This run uses the ASAP7 PDK with modified .lib files. The gates' delay, capacitance and power values were changed, so the results differ from those of the original ASAP7. The other PDK files (.lef, .gds, wire RC) are unchanged.

$ cat config.mk
export PLATFORM = asap7
export DESIGN_NAME = lif_array_sched_flat
export DESIGN_NICKNAME = d
export VERILOG_FILES = /design/src/rtl/lif_pkg.sv /design/src/rtl/lif_array_sched_if.sv /design/src/rtl/lif_core.sv /design/src/rtl/lif_array_sched.sv /design/src/flat_wrapper.sv
export SDC_FILE = /design/constraint.sdc
export NUM_CORES = 1
export LEC_CHECK = 0
export BUFFER_PORTS_ARGS = -buffer_cell BUFx2_ASAP7_75t_R
export CAP_MARGIN = 20
export CORE_MARGIN = 2.5
export CORE_UTILIZATION = 53
export CORNER = TC
export DETAILED_ROUTE_END_ITERATION = 12
export GPL_ROUTABILITY_DRIVEN = 0
export GPL_TIMING_DRIVEN = 0
export PLACE_DENSITY = 0.77
export SETUP_SLACK_MARGIN = 5.0
export SYNTH_ARGS = -nofsm -noshare
export SYNTH_HDL_FRONTEND = slang
export SYNTH_SLANG_ARGS = --single-unit
export TC_NLDM_LIB_FILES = /design/modified/asap7sc7p5t_AO_RVT_TT_nldm_211120.lib /design/modified/asap7sc7p5t_INVBUF_RVT_TT_nldm_220122.lib /design/modified/asap7sc7p5t_OA_RVT_TT_nldm_211120.lib /design/modified/asap7sc7p5t_SIMPLE_RVT_TT_nldm_211120.lib /design/modified/asap7sc7p5t_SEQ_RVT_TT_nldm_220123.lib
$ cat constraint.sdc
# times in ps, capacitances in fF
create_clock -name clk -period 590 [get_ports clk]
set_clock_uncertainty 10 [all_clocks]
set_input_delay 118 -clock clk [delete_from_list [all_inputs] [get_ports clk]]
set_output_delay 118 -clock clk [all_outputs]
set_load 0.5 [all_outputs]
$ cat src/rtl/lif_pkg.sv
`default_nettype none
// ============================================================================
// Module      : lif_pkg
// Description : Shared constants, FSM state type and index-width helper for
//               the time-multiplexed LIF neuron array scheduler.
// Revision    : 1.0 - initial release
// ============================================================================
package lif_pkg;

    // Default datapath configuration
    localparam int unsigned c_N_NEURONS  = 4;
    localparam int unsigned c_WIDTH      = 5;
    localparam int unsigned c_THRESHOLD  = 10;
    localparam int unsigned c_LEAK_SHIFT = 1;

    // Scheduler states (explicit 2-bit encoding)
    typedef enum logic [1:0] {
        ST_IDLE   = 2'd0,
        ST_UPDATE = 2'd1,
        ST_HOLD   = 2'd2
    } state_t;

    // Width of a neuron index; never less than one bit
    function automatic int unsigned idx_width(input int unsigned n);
        return (n < 2) ? 1 : $clog2(n);
    endfunction

endpackage
`default_nettype wire

$ cat src/rtl/lif_array_sched_if.sv
`default_nettype none
// ============================================================================
// Module      : lif_array_sched_if
// Description : Handshake bundle between the stimulus front-end, the LIF
//               scheduler and the spike consumer.
//               master : drives in_valid/in_current, out_ready, rd_idx
//               slave  : drives in_ready, out_valid/out_spikes, rd_pot
// Revision    : 1.0 - initial release
// ============================================================================
interface lif_array_sched_if #(
    parameter int N_NEURONS = 4,
    parameter int WIDTH     = 5,
    parameter int IDXW      = lif_pkg::idx_width(N_NEURONS)
);
    logic                       in_valid;
    logic                       in_ready;
    logic [N_NEURONS*WIDTH-1:0] in_current;
    logic                       out_valid;
    logic                       out_ready;
    logic [N_NEURONS-1:0]       out_spikes;
    logic [IDXW-1:0]            rd_idx;
    logic [WIDTH-1:0]           rd_pot;

    modport master (
        output in_valid, in_current, out_ready, rd_idx,
        input  in_ready, out_valid, out_spikes, rd_pot
    );

    modport slave (
        input  in_valid, in_current, out_ready, rd_idx,
        output in_ready, out_valid, out_spikes, rd_pot
    );
endinterface
`default_nettype wire

$ cat src/rtl/lif_core.sv
`default_nettype none
// ============================================================================
// Module      : lif_core
// Description : Combinational leak/integrate/fire step for one neuron.
//               Sum is formed one bit wider than the operands so a large
//               current never wraps back below threshold.
// Ports       : i_cur    - input current
//               i_pot    - present membrane potential
//               o_ns_pot - next potential (0 when the neuron fires)
//               o_fire   - neuron fires this timestep
// Revision    : 1.0 - initial release
// ============================================================================
module lif_core #(
    parameter int WIDTH      = 5,
    parameter int THRESHOLD  = 10,
    parameter int LEAK_SHIFT = 1
) (
    input  wire logic [WIDTH-1:0] i_cur,
    input  wire logic [WIDTH-1:0] i_pot,
    output logic      [WIDTH-1:0] o_ns_pot,
    output logic                  o_fire
);
    logic [WIDTH:0] w_ns;

    assign w_ns     = {1'b0, i_cur} + ({1'b0, i_pot} >> LEAK_SHIFT);
    assign o_fire   = (w_ns >= (WIDTH+1)'(THRESHOLD));
    // Below threshold the sum fits in WIDTH bits, so dropping the MSB is exact
    assign o_ns_pot = o_fire ? '0 : w_ns[WIDTH-1:0];
endmodule
`default_nettype wire

$ cat src/rtl/lif_array_sched.sv
`default_nettype none
// ============================================================================
// Module      : lif_array_sched
// Description : Time-multiplexed scheduler for N leaky integrate-and-fire
//               neurons sharing one lif_core. A current vector is captured
//               in IDLE, neurons are updated one per cycle in UPDATE, and the
//               resulting spike vector is presented in HOLD until taken.
// Ports       : clk   - clock, rising edge
//               reset - asynchronous, active-low reset
//               bus   - slave side of lif_array_sched_if (input vector
//                       handshake, spike vector handshake, potential readback)
// Revision    : 1.0 - initial release
// ============================================================================
module lif_array_sched
    import lif_pkg::*;
#(
    parameter int N_NEURONS  = c_N_NEURONS,
    parameter int WIDTH      = c_WIDTH,
    parameter int THRESHOLD  = c_THRESHOLD,
    parameter int LEAK_SHIFT = c_LEAK_SHIFT
) (
    input  wire logic         clk,
    input  wire logic         reset,
    lif_array_sched_if.slave  bus
);
    localparam int IDXW = idx_width(N_NEURONS);
    localparam logic [IDXW-1:0] c_LAST_IDX = IDXW'(N_NEURONS - 1);

    state_t               r_state;
    logic [IDXW-1:0]      r_idx;
    logic [WIDTH-1:0]     r_pot [N_NEURONS];
    logic [WIDTH-1:0]     r_cur [N_NEURONS];
    logic [N_NEURONS-1:0] r_spk_acc;
    logic [N_NEURONS-1:0] r_spikes;
    logic                 r_out_valid;

    logic [WIDTH-1:0]     w_cur;
    logic [WIDTH-1:0]     w_pot;
    logic [WIDTH-1:0]     w_ns_pot;
    logic                 w_fire;
    logic [N_NEURONS-1:0] w_spk_next;

    // Shared datapath: operates on whichever neuron r_idx points at
    assign w_cur = r_cur[r_idx];
    assign w_pot = r_pot[r_idx];

    lif_core #(
        .WIDTH      (WIDTH),
        .THRESHOLD  (THRESHOLD),
        .LEAK_SHIFT (LEAK_SHIFT)
    ) u_core (
        .i_cur    (w_cur),
        .i_pot    (w_pot),
        .o_ns_pot (w_ns_pot),
        .o_fire   (w_fire)
    );

    // Accumulator with the current neuron's result merged in, so the last
    // neuron's spike lands in the presented vector on the same edge
    always_comb begin
        w_spk_next        = r_spk_acc;
        w_spk_next[r_idx] = w_fire;
    end

    always_ff @(posedge clk or negedge reset) begin
        if (!reset) begin
            r_state     <= ST_IDLE;
            r_idx       <= '0;
            r_spk_acc   <= '0;
            r_spikes    <= '0;
            r_out_valid <= 1'b0;
            for (int i = 0; i < N_NEURONS; i++) begin
                r_pot[i] <= '0;
                r_cur[i] <= '0;
            end
        end else begin
            case (r_state)
                ST_IDLE: begin
                    if (bus.in_valid) begin
                        for (int i = 0; i < N_NEURONS; i++) begin
                            r_cur[i] <= bus.in_current[i*WIDTH +: WIDTH];
                        end
                        r_spk_acc <= '0;
                        r_idx     <= '0;
                        r_state   <= ST_UPDATE;
                    end
                end
                ST_UPDATE: begin
                    r_pot[r_idx] <= w_ns_pot;
                    r_spk_acc    <= w_spk_next;
                    if (r_idx == c_LAST_IDX) begin
                        r_idx       <= '0;
                        r_spikes    <= w_spk_next;
                        r_out_valid <= 1'b1;
                        r_state     <= ST_HOLD;
                    end else begin
                        r_idx <= r_idx + IDXW'(1);
                    end
                end
                ST_HOLD: begin
                    if (bus.out_ready) begin
                        r_out_valid <= 1'b0;
                        r_state     <= ST_IDLE;
                    end
                end
                default: begin
                    r_state <= ST_IDLE;
                end
            endcase
        end
    end

    assign bus.in_ready   = (r_state == ST_IDLE);
    assign bus.out_valid  = r_out_valid;
    assign bus.out_spikes = r_spikes;

    // Debug readback; indices past the last neuron read as zero
    generate
        if ((1 << IDXW) == N_NEURONS) begin : g_rd_full
            assign bus.rd_pot = r_pot[bus.rd_idx];
        end else begin : g_rd_guard
            assign bus.rd_pot = (bus.rd_idx <= c_LAST_IDX) ? r_pot[bus.rd_idx] : '0;
        end
    endgenerate

endmodule
`default_nettype wire

$ cat src/flat_wrapper.sv
// flat-port wrapper written by rule: the top's interface ports become plain ports
module lif_array_sched_flat import lif_pkg::*;
#(
    parameter int N_NEURONS  = c_N_NEURONS,
    parameter int WIDTH      = c_WIDTH,
    parameter int THRESHOLD  = c_THRESHOLD,
    parameter int LEAK_SHIFT = c_LEAK_SHIFT
)
  (clk, reset, bus_in_valid, bus_in_current, bus_out_ready, bus_rd_idx, bus_in_ready, bus_out_valid, bus_out_spikes, bus_rd_pot);
  lif_array_sched_if #(.N_NEURONS(N_NEURONS), .WIDTH(WIDTH)) bus_i ();
  input  wire logic clk;
  input  wire logic reset;
  input wire logic [$bits(bus_i.in_valid)-1:0] bus_in_valid;
  input wire logic [$bits(bus_i.in_current)-1:0] bus_in_current;
  input wire logic [$bits(bus_i.out_ready)-1:0] bus_out_ready;
  input wire logic [$bits(bus_i.rd_idx)-1:0] bus_rd_idx;
  output wire logic [$bits(bus_i.in_ready)-1:0] bus_in_ready;
  output wire logic [$bits(bus_i.out_valid)-1:0] bus_out_valid;
  output wire logic [$bits(bus_i.out_spikes)-1:0] bus_out_spikes;
  output wire logic [$bits(bus_i.rd_pot)-1:0] bus_rd_pot;
  assign bus_i.in_valid = bus_in_valid;
  assign bus_i.in_current = bus_in_current;
  assign bus_i.out_ready = bus_out_ready;
  assign bus_i.rd_idx = bus_rd_idx;
  assign bus_in_ready = bus_i.in_ready;
  assign bus_out_valid = bus_i.out_valid;
  assign bus_out_spikes = bus_i.out_spikes;
  assign bus_rd_pot = bus_i.rd_pot;
  lif_array_sched #(.N_NEURONS(N_NEURONS), .WIDTH(WIDTH), .THRESHOLD(THRESHOLD), .LEAK_SHIFT(LEAK_SHIFT)) u_core (.clk(clk), .reset(reset), .bus(bus_i));
endmodule
$ cat asap7_excerpts/config.mk
# Excerpt of asap7/config.mk
# A value set with ?= is a default, which the design's own settings replace.
export DONT_USE_CELLS          = *x1p*_ASAP7* *xp*_ASAP7*
export DONT_USE_CELLS          += SDF* ICG*
export IO_PLACER_H             ?= M4
export IO_PLACER_V             ?= M5
export MIN_ROUTING_LAYER       ?= M2
export MIN_CLK_ROUTING_LAYER   ?= M4
export MAX_ROUTING_LAYER       ?= M7
$ cat asap7_excerpts/tech.lef
# Excerpt of asap7/lef/asap7_tech_1x_201209.lef
LAYER M2
  TYPE ROUTING ;
  DIRECTION HORIZONTAL ;
  WIDTH 0.018 ;
  PITCH 0.045 0.036 ;
END M2
LAYER M3
  TYPE ROUTING ;
  DIRECTION VERTICAL ;
  PITCH 0.036 ;
  WIDTH 0.018 ;
END M3
LAYER M4
  TYPE ROUTING ;
  DIRECTION HORIZONTAL ;
  PITCH 0.048 ;
  WIDTH 0.024 ;
END M4
LAYER M5
  TYPE ROUTING ;
  DIRECTION VERTICAL ;
  PITCH 0.048 ;
  WIDTH 0.024 ;
END M5
LAYER M6
  TYPE ROUTING ;
  DIRECTION HORIZONTAL ;
  PITCH 0.064 ;
  WIDTH 0.032 ;
END M6
LAYER M7
  TYPE ROUTING ;
  DIRECTION VERTICAL ;
  PITCH 0.064 ;
  WIDTH 0.032 ;
  TYPE ROUTING ;
  DIRECTION VERTICAL ;
END M7
# Excerpt of asap7/lef/asap7sc7p5t_28_R_1x_220121a.lef
SITE asap7sc7p5t
  CLASS CORE ;
  SIZE 0.054 BY 0.270 ;
END asap7sc7p5t
$ cat asap7_excerpts/setRC.tcl
# Excerpt of asap7/setRC.tcl
# Resistance in kohm and capacitance in fF, per um of wire. Final timing uses extracted values instead.
set_layer_rc -layer M2 -resistance 4.62311E-02 -capacitance 1.84542E-01
set_layer_rc -layer M3 -resistance 3.63251E-02 -capacitance 1.53955E-01
set_layer_rc -layer M4 -resistance 2.03083E-02 -capacitance 1.89434E-01
set_layer_rc -layer M5 -resistance 1.93005E-02 -capacitance 1.71593E-01
set_layer_rc -layer M6 -resistance 1.18619E-02 -capacitance 1.76146E-01
set_layer_rc -layer M7 -resistance 1.25311E-02 -capacitance 1.47030E-01
set_wire_rc -signal -resistance 3.23151E-02 -capacitance 1.73323E-01
set_wire_rc -clock -resistance 5.13971E-02 -capacitance 1.44549E-01
$ cat asap7_excerpts/modified/cells.lib
/* modified .lib (not the original values) */
/* An excerpt, not the whole library; the values are the modified ones that the flow read. Cells:
   for some kinds of gate, the type with the most instances after synthesis. It also covers part of
   the worst setup path after synthesis. Delay tables are given for some arcs of that path, cut to
   the rows and columns near its slews and loads. Of an arc's conditions, only those that set its
   delay on the path are kept. Further tables are examples, with their first few index points only.
   All files have the units and conditions of the first. Other cells, attributes and tables are
   omitted. */
/* /design/modified/asap7sc7p5t_AO_RVT_TT_nldm_211120.lib (modified) */
library (asap7sc7p5t_AO_RVT_TT_nldm_211120) {
  delay_model : table_lookup;
  capacitive_load_unit (1,ff);
  leakage_power_unit : "1pW";
  time_unit : "1ps";
  voltage_unit : "1V";
  nom_voltage : 0.7;
  lu_table_template (delay_template_7x7_x1) {
    variable_1 : input_net_transition;
    variable_2 : total_output_net_capacitance;
  }
  power_lut_template (power_template_7x7_x1) {
    variable_1 : input_transition_time;
    variable_2 : total_output_net_capacitance;
  }
  cell (AO21x1_ASAP7_75t_R) {
    area : 0.08748;
    leakage_power () {
      value : 185.639;
    }
    pin (Y) {
      direction : output;
      function : "(A1 * A2) + (B)";
      internal_power () {
        related_pin : "B";
        when : "(!A1 * !A2)";
        rise_power (power_template_7x7_x1) {
          index_1 ("5, 10, 20");
          index_2 ("0.72, 1.44");
          values ( \
            "0.142512, 0.148228", \
            "0.136646, 0.142039", \
            "0.130899, 0.135444" \
          );
        }
      }
    }
    pin (A1) {
      direction : input;
      capacitance : 0.650549;
    }
    pin (A2) {
      direction : input;
      capacitance : 0.666923;
    }
    pin (B) {
      direction : input;
      capacitance : 0.667762;
    }
  }
  cell (AO21x2_ASAP7_75t_R) {
    area : 0.10206;
    pin (Y) {
      direction : output;
      function : "(A1 * A2) + (B)";
      timing () {
        related_pin : "A2";
        timing_sense : positive_unate;
        timing_type : combinational;
        cell_rise (delay_template_7x7_x1) {
          index_1 ("10, 20, 40");
          index_2 ("1.44, 2.88, 5.76");
          values ( \
            "38.6796, 45.1571, 56.408", \
            "44.0284, 50.6032, 61.8194", \
            "53.5062, 60.0727, 71.3678" \
          );
        }
      }
    }
    pin (A1) {
      direction : input;
      capacitance : 0.650917;
    }
    pin (A2) {
      direction : input;
      capacitance : 0.669006;
    }
    pin (B) {
      direction : input;
      capacitance : 0.669762;
    }
  }
}
/* /design/modified/asap7sc7p5t_INVBUF_RVT_TT_nldm_220122.lib (modified) */
library (asap7sc7p5t_INVBUF_RVT_TT_nldm_211120) {
  lu_table_template (delay_template_7x7_x1) {
    variable_1 : input_net_transition;
    variable_2 : total_output_net_capacitance;
  }
  cell (BUFx2_ASAP7_75t_R) {
    area : 0.0729;
    leakage_power () {
      value : 185.539;
    }
    pin (Y) {
      direction : output;
      function : "A";
      timing () {
        related_pin : "A";
        timing_sense : positive_unate;
        timing_type : combinational;
        cell_rise (delay_template_7x7_x1) {
          index_1 ("5, 10");
          index_2 ("1.44, 2.88, 5.76");
          values ( \
            "15.5966, 18.6502, 24.1528", \
            "17.2338, 20.2232, 25.8266" \
          );
        }
      }
    }
    pin (A) {
      direction : input;
      capacitance : 0.470166;
    }
  }
  cell (INVx1_ASAP7_75t_R) {
    area : 0.04374;
    leakage_power () {
      value : 68.5528;
    }
    pin (Y) {
      direction : output;
      function : "!A";
      timing () {
        related_pin : "A";
        timing_sense : negative_unate;
        timing_type : combinational;
        cell_fall (delay_template_7x7_x1) {
          index_1 ("80, 160");
          index_2 ("2.88, 5.76");
          values ( \
            "53.7785, 76.3709", \
            "71.8721, 103.24" \
          );
        }
      }
    }
    pin (A) {
      direction : input;
      capacitance : 0.557935;
    }
  }
}
/* /design/modified/asap7sc7p5t_OA_RVT_TT_nldm_211120.lib (modified) */
library (asap7sc7p5t_OA_RVT_TT_nldm_211120) {
  lu_table_template (delay_template_7x7_x1) {
    variable_1 : input_net_transition;
    variable_2 : total_output_net_capacitance;
  }
  cell (OA211x2_ASAP7_75t_R) {
    area : 0.11664;
    leakage_power () {
      value : 205.98;
    }
    pin (Y) {
      direction : output;
      function : "(A1 * B * C) + (A2 * B * C)";
    }
    pin (A1) {
      direction : input;
      capacitance : 0.458806;
    }
    pin (A2) {
      direction : input;
      capacitance : 0.485894;
    }
    pin (B) {
      direction : input;
      capacitance : 0.370183;
    }
    pin (C) {
      direction : input;
      capacitance : 0.380187;
    }
  }
  cell (OA22x2_ASAP7_75t_R) {
    area : 0.1458;
    pin (Y) {
      direction : output;
      function : "(A1 * B1) + (A1 * B2) + (A2 * B1) + (A2 * B2)";
      timing () {
        related_pin : "B1";
        timing_sense : positive_unate;
        timing_type : combinational;
        when : "(A1 * !A2 * !B2)";
        cell_fall (delay_template_7x7_x1) {
          index_1 ("20, 40, 80");
          index_2 ("1.44, 2.88");
          values ( \
            "38.6908, 43.4357", \
            "45.1211, 49.8874", \
            "55.0501, 60.1095" \
          );
        }
      }
    }
    pin (A1) {
      direction : input;
      capacitance : 0.514401;
    }
    pin (A2) {
      direction : input;
      capacitance : 0.550711;
    }
    pin (B1) {
      direction : input;
      capacitance : 0.470143;
    }
    pin (B2) {
      direction : input;
      capacitance : 0.521379;
    }
  }
}
/* /design/modified/asap7sc7p5t_SIMPLE_RVT_TT_nldm_211120.lib (modified) */
library (asap7sc7p5t_SIMPLE_RVT_TT_nldm_211120) {
  lu_table_template (delay_template_7x7_x1) {
    variable_1 : input_net_transition;
    variable_2 : total_output_net_capacitance;
  }
  power_lut_template (power_template_7x7_x1) {
    variable_1 : input_transition_time;
    variable_2 : total_output_net_capacitance;
  }
  cell (AND2x2_ASAP7_75t_R) {
    area : 0.08748;
    leakage_power () {
      value : 200.713;
    }
    pin (Y) {
      direction : output;
      function : "(A * B)";
      timing () {
        related_pin : "A";
        timing_sense : positive_unate;
        timing_type : combinational;
        cell_rise (delay_template_7x7_x1) {
          index_1 ("5, 10, 20");
          index_2 ("1.44, 2.88");
          values ( \
            "20.014, 23.7046", \
            "21.2616, 24.941", \
            "23.6393, 27.3124" \
          );
        }
      }
    }
    pin (A) {
      direction : input;
      capacitance : 0.488159;
    }
    pin (B) {
      direction : input;
      capacitance : 0.531585;
    }
  }
  cell (FAx1_ASAP7_75t_R) {
    area : 0.20412;
    pin (CON) {
      direction : output;
      function : "(!A * !B) + (!A * !CI) + (!B * !CI)";
    }
    pin (SN) {
      direction : output;
      function : "(A * B * !CI) + (A * !B * CI) + (!A * B * CI) + (!A * !B * !CI)";
      timing () {
        related_pin : "A";
        timing_sense : non_unate;
        timing_type : combinational;
        cell_rise (delay_template_7x7_x1) {
          index_1 ("10, 20");
          index_2 ("1.44, 2.88");
          values ( \
            "50.2639, 76.3048", \
            "52.7527, 78.9024" \
          );
        }
      }
    }
    pin (A) {
      direction : input;
      capacitance : 1.47984;
    }
    pin (B) {
      direction : input;
      capacitance : 1.61734;
    }
    pin (CI) {
      direction : input;
      capacitance : 1.21051;
    }
  }
  cell (MAJx2_ASAP7_75t_R) {
    area : 0.13122;
    leakage_power () {
      value : 389.349;
    }
    pin (Y) {
      direction : output;
      function : "(A * B) + (A * C) + (B * C)";
    }
    pin (A) {
      direction : input;
      capacitance : 0.484071;
    }
    pin (B) {
      direction : input;
      capacitance : 0.913445;
    }
    pin (C) {
      direction : input;
      capacitance : 0.776798;
    }
  }
  cell (NAND2x1_ASAP7_75t_R) {
    area : 0.08748;
    leakage_power () {
      value : 190.682;
    }
    pin (Y) {
      direction : output;
      function : "(!A) + (!B)";
    }
    pin (A) {
      direction : input;
      capacitance : 1.0991;
    }
    pin (B) {
      direction : input;
      capacitance : 1.09927;
    }
  }
  cell (NAND3x1_ASAP7_75t_R) {
    area : 0.16038;
    pin (Y) {
      direction : output;
      function : "(!A) + (!B) + (!C)";
      timing () {
        related_pin : "C";
        timing_sense : negative_unate;
        timing_type : combinational;
        cell_fall (delay_template_7x7_x1) {
          index_1 ("20, 40");
          index_2 ("0.72, 1.44, 2.88, 5.76");
          values ( \
            "11.0915, 13.1681, 17.0823, 24.5867", \
            "13.2532, 15.5971, 19.9025, 27.8546" \
          );
        }
      }
    }
    pin (A) {
      direction : input;
      capacitance : 1.43587;
    }
    pin (B) {
      direction : input;
      capacitance : 1.39897;
    }
    pin (C) {
      direction : input;
      capacitance : 1.34088;
    }
  }
  cell (NOR2x1_ASAP7_75t_R) {
    area : 0.08748;
    leakage_power () {
      value : 82.0628;
    }
    pin (Y) {
      direction : output;
      function : "(!A * !B)";
      internal_power () {
        related_pin : "B";
        rise_power (power_template_7x7_x1) {
          index_1 ("5, 10, 20");
          index_2 ("0.72, 1.44");
          values ( \
            "0.2258, 0.230225", \
            "0.218641, 0.225451", \
            "0.213726, 0.217355" \
          );
        }
      }
    }
    pin (A) {
      direction : input;
      capacitance : 1.1015;
    }
    pin (B) {
      direction : input;
      capacitance : 1.1189;
    }
  }
  cell (NOR3x1_ASAP7_75t_R) {
    area : 0.16038;
    pin (Y) {
      direction : output;
      function : "(!A * !B * !C)";
      timing () {
        related_pin : "A";
        timing_sense : negative_unate;
        timing_type : combinational;
        cell_rise (delay_template_7x7_x1) {
          index_1 ("40, 80");
          index_2 ("0.72, 1.44");
          values ( \
            "17.4173, 22.1552", \
            "21.4919, 27.9711" \
          );
        }
      }
    }
    pin (A) {
      direction : input;
      capacitance : 1.44742;
    }
    pin (B) {
      direction : input;
      capacitance : 1.40603;
    }
    pin (C) {
      direction : input;
      capacitance : 1.35872;
    }
  }
  cell (OR3x1_ASAP7_75t_R) {
    area : 0.08748;
    leakage_power () {
      value : 189.67;
    }
    pin (Y) {
      direction : output;
      function : "(A) + (B) + (C)";
      timing () {
        related_pin : "A";
        timing_sense : positive_unate;
        timing_type : combinational;
        cell_rise (delay_template_7x7_x1) {
          index_1 ("5, 10, 20");
          index_2 ("0.72, 1.44, 2.88");
          values ( \
            "19.2918, 23.7292, 32.162", \
            "21.7216, 26.1506, 34.5967", \
            "25.8903, 30.3301, 38.7855" \
          );
        }
      }
    }
    pin (A) {
      direction : input;
      capacitance : 0.502783;
    }
    pin (B) {
      direction : input;
      capacitance : 0.470103;
    }
    pin (C) {
      direction : input;
      capacitance : 0.470346;
    }
  }
  cell (TIEHIx1_ASAP7_75t_R) {
    area : 0.04374;
    leakage_power () {
      value : 1.65721;
    }
    pin (H) {
      direction : output;
      function : "1";
    }
  }
  cell (XNOR2x2_ASAP7_75t_R) {
    area : 0.16038;
    leakage_power () {
      value : 290.941;
    }
    pin (Y) {
      direction : output;
      function : "(A * B) + (!A * !B)";
      timing () {
        related_pin : "A";
        timing_sense : positive_unate;
        timing_type : combinational;
        when : "B";
        cell_rise (delay_template_7x7_x1) {
          index_1 ("5, 10, 20");
          index_2 ("1.44, 2.88, 5.76");
          values ( \
            "21.2269, 24.8092, 30.9613", \
            "22.3461, 25.928, 32.0812", \
            "24.5253, 28.0953, 34.2257" \
          );
        }
      }
    }
    pin (A) {
      direction : input;
      capacitance : 1.12828;
    }
    pin (B) {
      direction : input;
      capacitance : 1.0908;
    }
  }
}
/* /design/modified/asap7sc7p5t_SEQ_RVT_TT_nldm_220123.lib (modified) */
library (asap7sc7p5t_SEQ_RVT_TT_nldm_220123) {
  lu_table_template (delay_template_7x7) {
    variable_1 : input_net_transition;
    variable_2 : total_output_net_capacitance;
  }
  power_lut_template (passive_power_template_7x1) {
    variable_1 : input_transition_time;
  }
  cell (DFFASRHQNx1_ASAP7_75t_R) {
    area : 0.37908;
    leakage_power () {
      value : 354.923;
    }
    pin (QN) {
      direction : output;
      function : "IQN";
      timing () {
        related_pin : "CLK";
        timing_sense : non_unate;
        timing_type : rising_edge;
        cell_rise (delay_template_7x7) {
          index_1 ("5, 10");
          index_2 ("1.44, 2.88");
          values ( \
            "99.9565, 115.053", \
            "103.006, 118.113" \
          );
        }
      }
    }
    pin (CLK) {
      direction : input;
      capacitance : 0.476786;
      internal_power () {
        when : "(!D * !RESETN * !SETN * !QN)";
        rise_power (passive_power_template_7x1) {
          index_1 ("5, 10, 20");
          values ( \
            "0.232302, 0.229774, 0.225528" \
          );
        }
      }
    }
    pin (D) {
      direction : input;
      capacitance : 0.578529;
    }
    pin (RESETN) {
      direction : input;
      capacitance : 0.761984;
    }
    pin (SETN) {
      direction : input;
      capacitance : 1.11183;
    }
    ff (IQN,IQNN) {
      clear : "!SETN";
      clocked_on : "CLK";
      next_state : "!D";
      preset : "!RESETN";
    }
  }
}
# results with the modified .lib
# Word level (Yosys, flattened, before mapping)
# Index checks and enable logic that the tools add are counted.
# word_totals
elab_cells	67
output_inout_bits	11
regBits	53
inputBits	26
# classes
n_lt_le_gt_ge	6
n_bitwise	2
n_eq_ne	6
mux	28
addsub	2
reduce_logical	10
# ops
cell	n
$mux W5	8
$bmux W5 S2	3
$bwmux W20	1
$demux W5 S2	1
$mux W2	5
$pmux W4 S2	1
$add A5 B4 Y6	1
$ge A3 B3 Y1 const B	2
$ge A6 B4 Y1 const B	1
$not A2 Y3	2
$pmux W2 S3	1
$reduce_and A2 Y1	3
$reduce_and A3 Y1	2
$bwmux W4	1
$eq A2 B2 Y1 const B	2
$mux W4	1
$ne A2 B2 Y1 const B	2
$pmux W2 S2	1
$reduce_bool A2 Y1	2
$lt A2 B3 Y1 const B	1
$lt A3 B1 Y1 const B	1
$mux W1	3
$add A2 B1 Y2 const B	1
$demux W1 S2	1
6 further kinds	7

# Logic depth before layout (Yosys ltp)
# depth
word_depth	8
depth_mapped	13
ltp_nobuf	10

# Hierarchy
# Synthesis repeated with hierarchy kept, for this count alone.
# hier_totals
hier_cells	317
area_unflattened_um2	43.419
# by_module_without_submodules
module	area_per_inst_um2	n_inst	cells_per_inst	seq_area_each_um2
lif_array_sched	40.591	1	292	19.712
lif_core	2.829	1	25	0.000

# Least setup slack after synthesis
# Ideal clock, no wire load.
# synth_path
path_type	reg-to-reg
from	register u_core.r_idx[1]
to	register u_core.r_pot[3] in the netlist's numbering
path_stages_with_launch	11
synth_period_minus_slack_ps	633.6
t_arrival_ps	579.4
t_required_ps	535.9
n_path_buf	0
setup_slack_ps	-43.6
setup_ps	44.1
cell_sequence	DFFASRHQNx1 INVx2 OA211x2 OA22x2 FAx1 INVx1 NOR3x1 NAND3x1 AO221x1 NOR3x1 AO21x2
# synth_via
elab_chain_len	8
elab_cells_between_ends	16
cone_classes	1 x add/sub; 3 x order compare; 10 x mux; 1 x bitwise; 1 x reduce/logical
# synth_lines
item	line	rtl
from (decl)	lif_array_sched.sv:30	logic [IDXW-1:0] r_idx;
from (signal assigned)	lif_array_sched.sv:97	r_idx <= r_idx + IDXW'(1);
$not A2 Y3 (not written as such) (*)	lif_array_sched.sv:44, lif_array_sched.sv:45, lif_array_sched.sv:89	
$bmux W5 S2 (on tied branches)	lif_array_sched.sv:44, lif_array_sched.sv:45	
$mux W5 (on tied branches) (2 in a row)	lif_array_sched.sv:44, lif_array_sched.sv:45	
$add A5 B4 Y6	lif_core.sv:25	assign w_ns = {1'b0, i_cur} + ({1'b0, i_pot} >> LEAK_SHIFT);
$ge A6 B4 Y1	lif_core.sv:26	assign o_fire = (w_ns >= (WIDTH+1)'(THRESHOLD));
$mux W5	lif_core.sv:28	assign o_ns_pot = o_fire ? '0 : w_ns[WIDTH-1:0];
$bwmux W20 (*)	lif_array_sched.sv:89	r_pot[r_idx] <= w_ns_pot;
to (signal, indexed assignment)	lif_array_sched.sv:89	
to (decl)	lif_array_sched.sv:31	logic [WIDTH-1:0] r_pot [N_NEURONS];
# Mark *: on every way between the ends. The rest lies on a longest branch, timed or not. The select of a mux whose other input is x is not followed.
# A chain may end at the register's enable or synchronous reset.

# Worst setup path after layout
# layout_path
from	register u_core.r_idx[0]
to	register u_core.r_pot[3] in the netlist's numbering
# Same word-level chain as after synthesis.

# Cells and area after synthesis, for the excerpt's cell types
# synth_cells_by_type
cell_type	n	area_um2
DFFASRHQNx1	48	18.196
AO21x1	37	3.237
INVx1	32	1.400
NOR2x1	30	2.624
AND2x2	25	2.187
NAND2x1	23	2.012
OA211x2	15	1.750
BUFx2	14	1.021
OR3x1	6	0.525
NOR3x1	3	0.481
XNOR2x2	2	0.321
MAJx2	2	0.262
FAx1	1	0.204
NAND3x1	1	0.160
OA22x2	1	0.146
AO21x2	1	0.102
TIEHIx1	1	0.044
other types (18)	57	7.057
all cells	299	41.728

# Cell delays on the worst setup path before layout
# Ideal clock, no wire load.
# synth_path_start
path_type	reg-to-reg
launch_clk_at_ps	0.0
# synth_arcs
cell_type	pins	edge_in_out	input_transition_ps	fanout	load_cap_fF	cell_delay_ps	out_arrival_ps
DFFASRHQNx1	CLK to QN	rise to rise	0.0	5	2.68	109.9	109.9
INVx2	A to Y	rise to fall	66.5	10	5.31	46.1	156.0
OA211x2	C to Y	fall to fall	52.1	2	1.57	70.3	226.3
OA22x2	B1 to Y	fall to fall	21.2	2	1.85	40.4	266.7
FAx1	A to SN	fall to rise	17.3	3	2.79	76.6	343.3
INVx1	A to Y	rise to fall	88.9	4	3.11	57.7	401.0
NOR3x1	A to Y	fall to rise	65.5	1	1.34	25.1	426.1
NAND3x1	C to Y	rise to fall	34.0	2	1.66	15.5	441.6
AO221x1	B2 to Y	fall to fall	20.7	1	1.36	61.9	503.5
NOR3x1	C to Y	fall to rise	30.0	4	2.62	27.5	531.0
AO21x2	A2 to Y	rise to rise	37.7	1	0.58	48.5	579.4
# synth_path_end
t_arrival_ps	579.4
t_required_ps	535.9
setup_slack_ps	-43.6

# results with the modified .lib
==> results_dict.tcl <==
set metrics [dict create \
    worstPathCellList "BUFx6f -> BUFx12f -> AND2x4 -> AO211x2 -> NAND2x1 -> FAx1 -> BUFx3 -> OAI21x1 -> AO21x1 -> AO221x1 -> NOR3x1 -> AO21x2" \
    slowest_delay_ps 116 \
    required_ps 605 \
    insertion_delay_ps 52 \
    io_pins 37 \
    dp_slack_ps -110 \
    dp_cells 444 \
    post_drt_wl_per_cell_um 1.83 \
    drt_wl_total_um 863 \
    critPathKind "reg2reg" \
    grt_pass1_wl_um 1370 \
    fp.dieW_um 13.9 \
    fillers 421 \
    rsz0062_at_grt "yes" \
    place_hpwl_um 639 \
    path_depth 12 \
    tightestPinTransition_ps 191 \
    status "completed" \
    synth_seq_cells 48 \
    p_per_area_mw_per_mm2 15500 \
    maxCapViolations 0 \
    grtUsageTotal_pct 5.42 \
    cts.htree.levels 2 \
    synth_flop_cell "DFFASRHQNx1" \
    hold_class "in2async" \
    final_cell_mix "BUFx2 (53), DFFASRHQNx1 (48), TIEHIx1 (48), AO21x1 (37), INVx1 (31)" \
    drc_errors 0 \
    postSynthCellCount 299 \
    avgSynthCellArea_um2 0.140 \
    path_delay_family "compound AO/OA/AOI/OAI gates" \
    grt_start_max_net_pins 49 \
    worst_ir_drop_vdd_mv 4.64 \
    setup_slack_ps 2.99 \
    critPathMaxFanout 6 \
    dpl_cell_area_um2 48.1 \
    grt_overflow 0 \
    seq_area_frac_synth_pct 43.6 \
    start_util_pct 54.9 \
    finalCritPeriodShare_pct 99.5 \
    fmax_mhz 1700 \
    cp_slowest_cell "DFFASRHQNx1" \
    layout-drive-gt1-share_pct 37.1 \
    start_kind "flip-flop" \
    finalMaxSlewViolations 0 \
    grt_pass1_vias 2799 \
    fin_crit_ps 587 \
    layout.nets 434 \
    port-buffer-count 34 \
    synthArstFlopShare_pct 100 \
    rows 32 \
    die_h_um 13.9 \
    cellLeakagePower_nw 47.6 \
    fp.coreArea_um2 76.0 \
    yosysWarnings 1 \
    vias 3009 \
    synthToLayoutAreaGrowth_pct 21.7 \
    cts-buffers-inserted 5 \
    clkTransAtPathRegs_ps 40 \
    total_power_w 0.000789 \
    antenna_left 0 \
    hold_violations 0 \
    cp-end-kind "flip-flop" \
    cp_num_buf_inv 3 \
    cts.sinks 48 \
    synth_cell_type_count 35 \
    final_common_cell "BUFx2" \
    drtPass1Iterations 4 \
    arrival_ps 603 \
    cts_tree "done" \
    worstRegToRegCells 12 \
    viasPerCell 6.39 \
    finalNonFillerCells 471 \
    die_area_um2 192 \
    stdcell_area_um2 50.8 \
    cts_buffer_depth 2 \
    drtIter0Drc 97 \
    cts_root_buffer "BUFx2" \
    antenna_cells 0 \
    setup_violations 0 \
    slew_headroom_pct 40.2 \
    setup_tns_ps 0 \
    synth_area_um2 41.7 \
]
-- registers in the layout, indices dropped and copies added (netlist names) --
name,flops
u_core.r_spk_acc,3
u_core.r_idx,2
u_core.bus.out_valid,1
u_core.r_state,2
u_core.r_cur,20
u_core.bus.out_spikes,4
u_core.r_pot,16
-- cells in the mapped netlist, types with 3 or more instances --
| library cell | n | share of area, % |
|---|---|---|
| OR3x1 | 6 | 1.3 |
| AO21x1 | 37 | 7.8 |
| NOR2x1 | 30 | 6.3 |
| OA21x2 | 8 | 2.0 |
| OA211x2 | 15 | 4.2 |
| NAND2x1 | 23 | 4.8 |
| AO22x1 | 7 | 2.2 |
| INVx1 | 32 | 3.4 |
| AO211x2 | 4 | 2.2 |
| NOR3x1 | 3 | 1.2 |
| DFFASRHQNx1 | 48 | 44 |
| BUFx2 | 14 | 2.4 |
| AO22x2 | 5 | 1.7 |
| OAI21x1 | 8 | 2.2 |
| AND2x2 | 25 | 5.2 |
| OR2x2 | 5 | 1.0 |
| AND3x1 | 6 | 1.3 |
-- metal layers --
metal  GRT usage, %  wire length, µm  vias up
M3             10.9              426      168
M2             11.7              308     1654
M5             1.76               36        0
M4             2.05               91       32
M6                0                0        0
M7                0                0        -
M1                -                -     1155
-- kinds of logic (layout without fill, tap and decap cells) --
kind of cell	after synthesis	count (layout)	synth area share (%)
AO/OA/AOI/OAI	91	91	24.7
XOR/XNOR	2	2	0.769
adder cells (fa/ha/maj)	3	3	1.12
buffers and inverters	52	113	7.65
flip-flops	48	48	43.6
other	2	49	0.210
AND/OR/NAND/NOR	101	101	21.9
-- cell type report --
class / count / area, µm² / area share, %
multi-input cells: 197 / 20.4 / 40.2
flip-flops and latches: 48 / 18.2 / 35.8
repair buffers: 54 / 4.30 / 8.47
tie cells: 49 / 2.14 / 4.22
well taps: 64 / 1.87 / 3.67
plain buffers: 18 / 1.68 / 3.30
inverters: 34 / 1.57 / 3.10
clock buffers: 7 / 0.598 / 1.18
-- repair_timing --
action | CTS | global route
resized for setup | 2 | 6
setup buffers | 15 | 3
hold buffers | 0 | 0
cloned | 1 | 1
setup endpoints to repair | 20 | 15
pin swaps | 13 | 6
-- through the flow --
step	util [%]	hold WS, ps
after CTS	66.0	54.1
final	66.8	48.2
after global placement	63.3	88.0
after detailed placement	63.3	88.9
after floorplan	-	70.5
after global routing	66.8	49.4
-- where the power goes --
group          total (W)  switching [W]  internal [W]
sequential      0.000160      0.0000310      0.000129
combinational   0.000580       0.000249      0.000330
clock          0.0000495      0.0000298     0.0000197
total           0.000789       0.000310      0.000479
-- final timing paths --
path,endpoint,from,slack [ps]
worst max-delay path,u_core.r_pot[3],u_core.r_idx[0],3
worst min-delay path,u_core.r_cur[13],reset,48
worst max register to register,u_core.r_pot[3],u_core.r_idx[0],3
worst min register to register,u_core.bus.out_valid,u_core.bus.out_valid,84
max in group asynchronous,u_core.r_pot[7],reset,468
min in group clk,u_core.r_state[1],bus_out_ready,62
-- worst register-to-register path, stage delays in order, from the launching register on --
cell	delay [ps]
DFFASRHQNx1	116
BUFx6f	28
BUFx12f	19
AND2x4	18
AO211x2	48
NAND2x1	23
FAx1	58
BUFx3	26
OAI21x1	15
AO21x1	52
AO221x1	69
NOR3x1	33
AO21x2	48
(Power assumes the default switching activity.)
